--- src/rtl/seq_alu.sv ---
// Sequential ALU: one-cycle binary ops, plus a nibble-serial BCD add/subtract path
// that walks from the least significant digit with a registered digit carry.
module seq_alu #(
   parameter int WIDTH       = 8,
   parameter bit HAS_DECIMAL = 1'b1
) (
   input  logic             CLK,
   input  logic             RST_N,
   input  logic             START,
   output logic             READY,
   input  logic [2:0]       OP,
   input  logic [WIDTH-1:0] A,
   input  logic [WIDTH-1:0] B,
   input  logic             Cin,
   input  logic             DEC_En,
   output logic [WIDTH-1:0] RESULT,
   output logic             C,
   output logic             HC,
   output logic             V,
   output logic             N,
   output logic             Z,
   output logic             VALID
);

   // state  | meaning
   // S_IDLE | READY=1, waiting for START
   // S_BIN  | single-cycle binary/logic/shift op, results land at the next edge
   // S_BCD  | one decimal digit per cycle, LS digit first; last digit updates outputs

   localparam int NIB = WIDTH / 4;
   localparam int CW  = (NIB > 1) ? $clog2(NIB) : 1;

   localparam logic [2:0] OP_ADD = 3'b000;
   localparam logic [2:0] OP_SUB = 3'b001;
   localparam logic [2:0] OP_AND = 3'b010;
   localparam logic [2:0] OP_OR  = 3'b011;
   localparam logic [2:0] OP_EOR = 3'b100;
   localparam logic [2:0] OP_LSR = 3'b101;
   localparam logic [2:0] OP_ASL = 3'b110;
   localparam logic [2:0] OP_ROR = 3'b111;

   typedef enum logic [1:0] {
      S_IDLE = 2'd0,
      S_BIN  = 2'd1,
      S_BCD  = 2'd2
   } state_t;

   state_t state_q, state_d;

   logic [2:0]       op_q;
   logic [WIDTH-1:0] a_q, b_q;
   logic             cin_q;
   logic [WIDTH-1:0] a_sh, b_sh;
   logic [WIDTH-1:0] acc_q;
   logic             nib_c_q;
   logic             hc_dec_q;
   logic [CW-1:0]    cnt_q;

   logic             dec_req;
   logic             last_nib;
   logic             first_nib;

   assign READY     = (state_q == S_IDLE);
   assign dec_req   = HAS_DECIMAL && DEC_En && ((OP == OP_ADD) || (OP == OP_SUB));
   assign last_nib  = (cnt_q == '0);
   assign first_nib = (cnt_q == CW'(NIB - 1));

   always_ff @(posedge CLK or negedge RST_N) begin
      if (!RST_N) state_q <= S_IDLE;
      else        state_q <= state_d;
   end

   always_comb begin
      state_d = state_q;
      case (state_q)
         S_IDLE: if (START) state_d = dec_req ? S_BCD : S_BIN;
         S_BIN:  state_d = S_IDLE;
         S_BCD:  if (last_nib) state_d = S_IDLE;
         default: state_d = S_IDLE;
      endcase
   end

   // Binary adder; SUB is A + ~B + Cin so Cin=1 means "no borrow".
   logic [WIDTH-1:0] b_eff;
   logic [WIDTH:0]   a_ext, b_ext, sum_full;
   logic             add_hc, add_v;

   assign b_eff    = (op_q == OP_SUB) ? ~b_q : b_q;
   assign a_ext    = {1'b0, a_q};
   assign b_ext    = {1'b0, b_eff};
   assign sum_full = a_ext + b_ext + {{WIDTH{1'b0}}, cin_q};
   // Carry into bit 4 recovered from the sum bit; for WIDTH=4 this is the carry out.
   assign add_hc   = a_ext[4] ^ b_ext[4] ^ sum_full[4];
   assign add_v    = (a_q[WIDTH-1] == b_eff[WIDTH-1]) && (sum_full[WIDTH-1] != a_q[WIDTH-1]);

   logic [WIDTH-1:0] bin_res;
   logic             bin_c, bin_hc, bin_v;

   always_comb begin
      bin_res = '0;
      bin_c   = cin_q;
      bin_hc  = 1'b0;
      bin_v   = 1'b0;
      case (op_q)
         OP_ADD, OP_SUB: begin
            bin_res = sum_full[WIDTH-1:0];
            bin_c   = sum_full[WIDTH];
            bin_hc  = add_hc;
            bin_v   = add_v;
         end
         OP_AND: bin_res = a_q & b_q;
         OP_OR:  bin_res = a_q | b_q;
         OP_EOR: bin_res = a_q ^ b_q;
         OP_LSR: begin
            bin_res = a_q >> 1;
            bin_c   = a_q[0];
         end
         OP_ASL: begin
            bin_res = a_q << 1;
            bin_c   = a_q[WIDTH-1];
         end
         OP_ROR: begin
            bin_res = {cin_q, a_q[WIDTH-1:1]};
            bin_c   = a_q[0];
         end
         default: ;
      endcase
   end

   // One decimal digit; invalid digits (>9) go through the same adjust, unclamped.
   logic [3:0]       nib_a, nib_b, nib_res;
   logic [4:0]       dsum, ddif;
   logic             nib_co;
   logic             hc_now;
   logic [WIDTH-1:0] acc_next;

   assign nib_a = a_sh[3:0];
   assign nib_b = b_sh[3:0];
   assign dsum  = {1'b0, nib_a} + {1'b0, nib_b} + {4'b0000, nib_c_q};
   assign ddif  = {1'b0, nib_a} - {1'b0, nib_b} - {4'b0000, ~nib_c_q};

   always_comb begin
      nib_res = dsum[3:0];
      nib_co  = 1'b0;
      if (op_q == OP_SUB) begin
         if (ddif[4]) begin
            nib_res = ddif[3:0] - 4'd6;
            nib_co  = 1'b0;
         end else begin
            nib_res = ddif[3:0];
            nib_co  = 1'b1;
         end
      end else if (dsum > 5'd9) begin
         nib_res = dsum[3:0] + 4'd6;
         nib_co  = 1'b1;
      end
   end

   assign acc_next = (acc_q >> 4) | (WIDTH'(nib_res) << (WIDTH - 4));
   assign hc_now   = first_nib ? nib_co : hc_dec_q;

   always_ff @(posedge CLK or negedge RST_N) begin
      if (!RST_N) begin
         op_q     <= '0;
         a_q      <= '0;
         b_q      <= '0;
         cin_q    <= 1'b0;
         a_sh     <= '0;
         b_sh     <= '0;
         acc_q    <= '0;
         nib_c_q  <= 1'b0;
         hc_dec_q <= 1'b0;
         cnt_q    <= '0;
         RESULT   <= '0;
         C        <= 1'b0;
         HC       <= 1'b0;
         V        <= 1'b0;
         N        <= 1'b0;
         Z        <= 1'b0;
         VALID    <= 1'b0;
      end else begin
         VALID <= 1'b0;
         case (state_q)
            S_IDLE: begin
               if (START) begin
                  op_q    <= OP;
                  a_q     <= A;
                  b_q     <= B;
                  cin_q   <= Cin;
                  a_sh    <= A;
                  b_sh    <= B;
                  acc_q   <= '0;
                  nib_c_q <= Cin;
                  cnt_q   <= CW'(NIB - 1);
               end
            end
            S_BIN: begin
               RESULT <= bin_res;
               C      <= bin_c;
               HC     <= bin_hc;
               V      <= bin_v;
               N      <= bin_res[WIDTH-1];
               Z      <= (bin_res == '0);
               VALID  <= 1'b1;
            end
            S_BCD: begin
               a_sh    <= a_sh >> 4;
               b_sh    <= b_sh >> 4;
               acc_q   <= acc_next;
               nib_c_q <= nib_co;
               cnt_q   <= cnt_q - 1'b1;
               if (first_nib) hc_dec_q <= nib_co;
               if (last_nib) begin
                  RESULT <= acc_next;
                  C      <= nib_co;
                  HC     <= hc_now;
                  V      <= add_v;
                  N      <= acc_next[WIDTH-1];
                  Z      <= (acc_next == '0);
                  VALID  <= 1'b1;
               end
            end
            default: ;
         endcase
      end
   end

endmodule

--- config.mk ---
export PLATFORM = asap7
export DESIGN_NAME = seq_alu
export DESIGN_NICKNAME = d
export VERILOG_FILES = /design/src/rtl/seq_alu.sv
export SDC_FILE = /design/constraint.sdc
export NUM_CORES = 1
export LEC_CHECK = 0
export BUFFER_PORTS_ARGS = -buffer_cell BUFx4_ASAP7_75t_R
export CORE_ASPECT_RATIO = 1.1
export CORE_UTILIZATION = 35
export CORNER = BC
export DETAILED_ROUTE_END_ITERATION = 12
export SYNTH_ARGS = -nofsm -noshare
export SYNTH_HDL_FRONTEND = slang
export SYNTH_SLANG_ARGS = --single-unit
--- constraint.sdc ---
# times in ps, capacitances in fF
create_clock -name CLK -period 660 [get_ports CLK]
set_clock_uncertainty 20 [all_clocks]
set_input_delay 132 -clock CLK [delete_from_list [all_inputs] [get_ports CLK]]
set_output_delay 132 -clock CLK [all_outputs]
set_load 1 [all_outputs]
==> impl_results.md <==
* Status: finished clean
* Diodes inserted at 0
* Initial DRC Count at 144
* Final GP Congestion at 0.548
* Ys Warns at 1
* Combinational fraction of design power at 60.8%
* Slew @ Worst Pin at 180 ps
* Clock root cell: BUFx4
* Hold Violations, Final at 0
* Final WL at 1340 µm
* Crit Path Class: reg2reg
* IR drop worst, VDD at 2.32 mV
* Switching Share at 40.5%
* TritonRoute pass-1 iters at 3
* Layout Utilization at 40.8%
* Number of global-route vias before repair at 3,969
* Top-count cell post-synth: DFFASRHQNx1
* P_sw at 370 µW
* Synth Register Bits at 58
* Async SR Flop Fraction at 100%
* Reg-to-Reg End: Z$_DFFE_PN0P_
* Worst-path fanout max at 30
* Largest family of logic cells by synthesized area: compound AO/OA/AOI/OAI gates
* Maxcap violations at 0
* CP Launch Type: flop
* Post-route ant nets at 0
* Compound-gate portion of the synthesized area at 28.9%
* Mapped Cells at 456
* Ports at 39
* Cell-internal power at 543 µW
* Die H at 16.0 µm
* Final period utilization at 75.8%
* Setup bufs post-CTS at 0
* Port buffer count at 38
* First-pass GRT wire length at 2090 µm
* Overflow after GRT at 0
* Clock power share at 12.9%
* Via-to-Cell Ratio at 7.03
* Global-route usage over all layers at 7.07%
* Pwr Density at 12,800 mW/mm²
* HP Class: reg2reg
* Leak pwr at 0.0364 µW
* Final Critical Period at 500 ps
* XOR/XNOR share of the synthesized area at 7.95%
* Core box area at 175 µm²
* Hold_buf cts at 0
* Nets at 561
* Row count at 51
* TritonCTS clock tree: built
* Reg power frac at 26.3%
* Drt drc at 0
* Adder-cell share of the synthesized area at 4.83%
* Kind of end point of the critical path: flop
* Sequential share of the synthesized area at 35.2%
* Die W at 14.7 µm
* Share of cells above drive strength 1 at 32.3%
* Arrival @ worst endpoint at 513 ps
* Detailed placement HPWL at 1040 µm
* Average size of a mapped cell at 0.137 µm²
* Share of Yosys cell area claimed by the top area cell type at 35.2%
* Area leader, netlist: DFFASRHQNx1
* R2R Path Start: op_q[0]$_DFFE_PN0P_
* RSZ-0062 raised after global routing: no
* Count of final max-slew check failures at 0
* Worst EP required at 673 ps
* Initial Utilization at 35.8%
* Worst skew pair latency at 48 ps
* Largest net degree at the start of global routing at 59
* Worst-path clk slew at 17 ps
* Post-synthesis simple-gate area fraction at 15.1%
* Synth cell types at 35
* Clk buf depth at 2
* F_max at 2.00 GHz
* First element of the critical path: op_q[0]$_DFFE_PN0P_
* Cts repair resizes at 0
* Reg2reg setup slack at 160 ps
* Hold path start: b_sh[6]$_DFFE_PN0P_
* R2R depth at 16
* Die area at 236 µm²
* Clock sinks at 58
* Via count at 4,467
* CP Capture Point: Z$_DFFE_PN0P_
* Layout area overhead at 13.8%
* Commonest register cell after synthesis: DFFASRHQNx1
* Wire length per cell at 2.10 µm
* Most frequent cells after synthesis: DFFASRHQNx1, INVx1, AO21x1, NAND2x1, BUFx2
* Setup Viol. Count Final at 0
* Inserted Clock Buffers at 9
* Syn Std Cell Area at 62.5 µm²
* Worst rel slew slack at 43.8%
* H-tree depth at 3
* Setup tns final at 0 ps
* Largest cells by area after synthesis: DFFASRHQNx1, XNOR2x2, AO21x1
## metal layers
metal / track usage, % / vias to the layer above / wire, µm / part of all wire [%]
M1: - / 1638 / - / -
M2: 16.4 / 2587 / 527 / 39
M3: 13.9 / 218 / 674 / 50
M4: 2.25 / 24 / 105 / 7.9
M5: 1.96 / 0 / 28 / 2.1
M6: 0 / 0 / 0 / 0
M7: 0 / - / 0 / 0
## cell families (layout without fill, tap and decap cells)
family	Yosys count	count (layout)
AO/OA/AOI/OAI	156	156
XOR/XNOR	31	31
adder cells (fa/ha/maj)	18	18
buffers and inverters	87	107
flip-flops	58	58
other	1	58
AND/OR/NAND/NOR	105	105
## flip-flops by register name, indices dropped and copies added, names as in the netlist, 2 cells and up
register	flops
b_q	8
b_sh	8
op_q	3
acc_q	4
state_q	2
RESULT	8
a_q	8
a_sh	8
## worst min path at each step
| stage | slack, ps | cells after the start | end |
|---|---|---|---|
| global route | 19 | 1 | b_sh[7]$_DFFE_PN0P_ |
| CTS | 18 | 1 | b_sh[6]$_DFFE_PN0P_ |
| global placement | 17 | 1 | a_sh[6]$_DFFE_PN0P_ |
| finish | 18 | 1 | b_sh[6]$_DFFE_PN0P_ |
| detailed placement | 18 | 1 | b_sh[6]$_DFFE_PN0P_ |
| floorplan | 16 | 1 | a_sh[4]$_DFFE_PN0P_ |
## power by group through the flow
stage          sequential [µW]  clock, µW  combinational [µW]
3_3_place_gp               242          0                 553
6_report                   240        118                 555
4_1_cts                    240        120                 556
5_1_grt                    243        124                 580
2_1_floorplan              207          0                 521
3_5_place_dp               243          0                 556
## stage by stage
| stage | hold slack (ps) | cell area, µm² | instances | worst slack [ps] | power, µW |
|---|---|---|---|---|---|
| 2_1_floorplan | 16.3 | 65.0 | 513 | 215 | 728 |
| 3_3_place_gp | 17.4 | 69.3 | 619 | 173 | 795 |
| 3_5_place_dp | 17.6 | 69.3 | 619 | 166 | 799 |
| 4_1_cts | 17.8 | 71.2 | 635 | 162 | 916 |
| 5_1_grt | 18.7 | 71.2 | 635 | 144 | 947 |
| 6_report | 17.8 | 71.2 | 635 | 160 | 913 |
## worst max-delay path, cell delays in order, from the launching register on
cell	delay, ps
DFFASRHQNx1	40
BUFx3	35
INVx1	42
AND2x2	40
XNOR2x2	31
FAx1	27
INVx1	18
FAx1	38
OAI21x1	11
OA31x2	23
AO21x1	19
OA211x2	23
OR4x1	33
XNOR2x2	23
OA21x2	16
AND4x1	22
AO221x1	18
## area by class of cell
cell class                      count  area [µm²]
Tie cell                           58        2.54
Timing Repair Buffer               40        4.05
Sequential cell                    58        22.0
Tap cell                          102        2.97
Multi-Input combinational cell    310        35.5
Clock inverter                      4       0.365
Inverter                           51        2.23
Clock buffer                       12        1.56
Fill cell                         890         104
## cells in the final DEF (no fill, tap or decap)
master / synthesis / final
AO32x1: 3 / 3
NOR2x1: 23 / 23
MAJx2: 9 / 9
OA22x2: 2 / 2
AOI21x1: 15 / 15
OA211x2: 26 / 26
XOR2x2: 5 / 5
TIEHIx1: 1 / 58
AO221x1: 6 / 6
AOI211x1: 4 / 4
NAND2x1: 34 / 34
AND5x1: 3 / 3
AND2x4: 1 / 1
AO22x1: 3 / 3
OA21x2: 22 / 22
AO31x2: 2 / 2
INVx1: 51 / 51
AND4x1: 2 / 2
BUFx12: 0 / 2
DFFASRHQNx1: 58 / 58
AO21x1: 38 / 38
OR4x1: 3 / 3
INVx4: 0 / 3
OAI21x1: 25 / 25
OR5x1: 2 / 2
XNOR2x2: 26 / 26
BUFx3: 1 / 2
OAI22x1: 3 / 3
OA222x2: 6 / 6
OR2x2: 5 / 5
AND3x1: 8 / 8
FAx1: 9 / 9
AND2x2: 11 / 11
BUFx8: 0 / 1
OA31x2: 1 / 1
BUFx4: 0 / 47
INVx5: 0 / 1
OR3x1: 13 / 13
No activity file was read; power rests on OpenSTA's default activity.
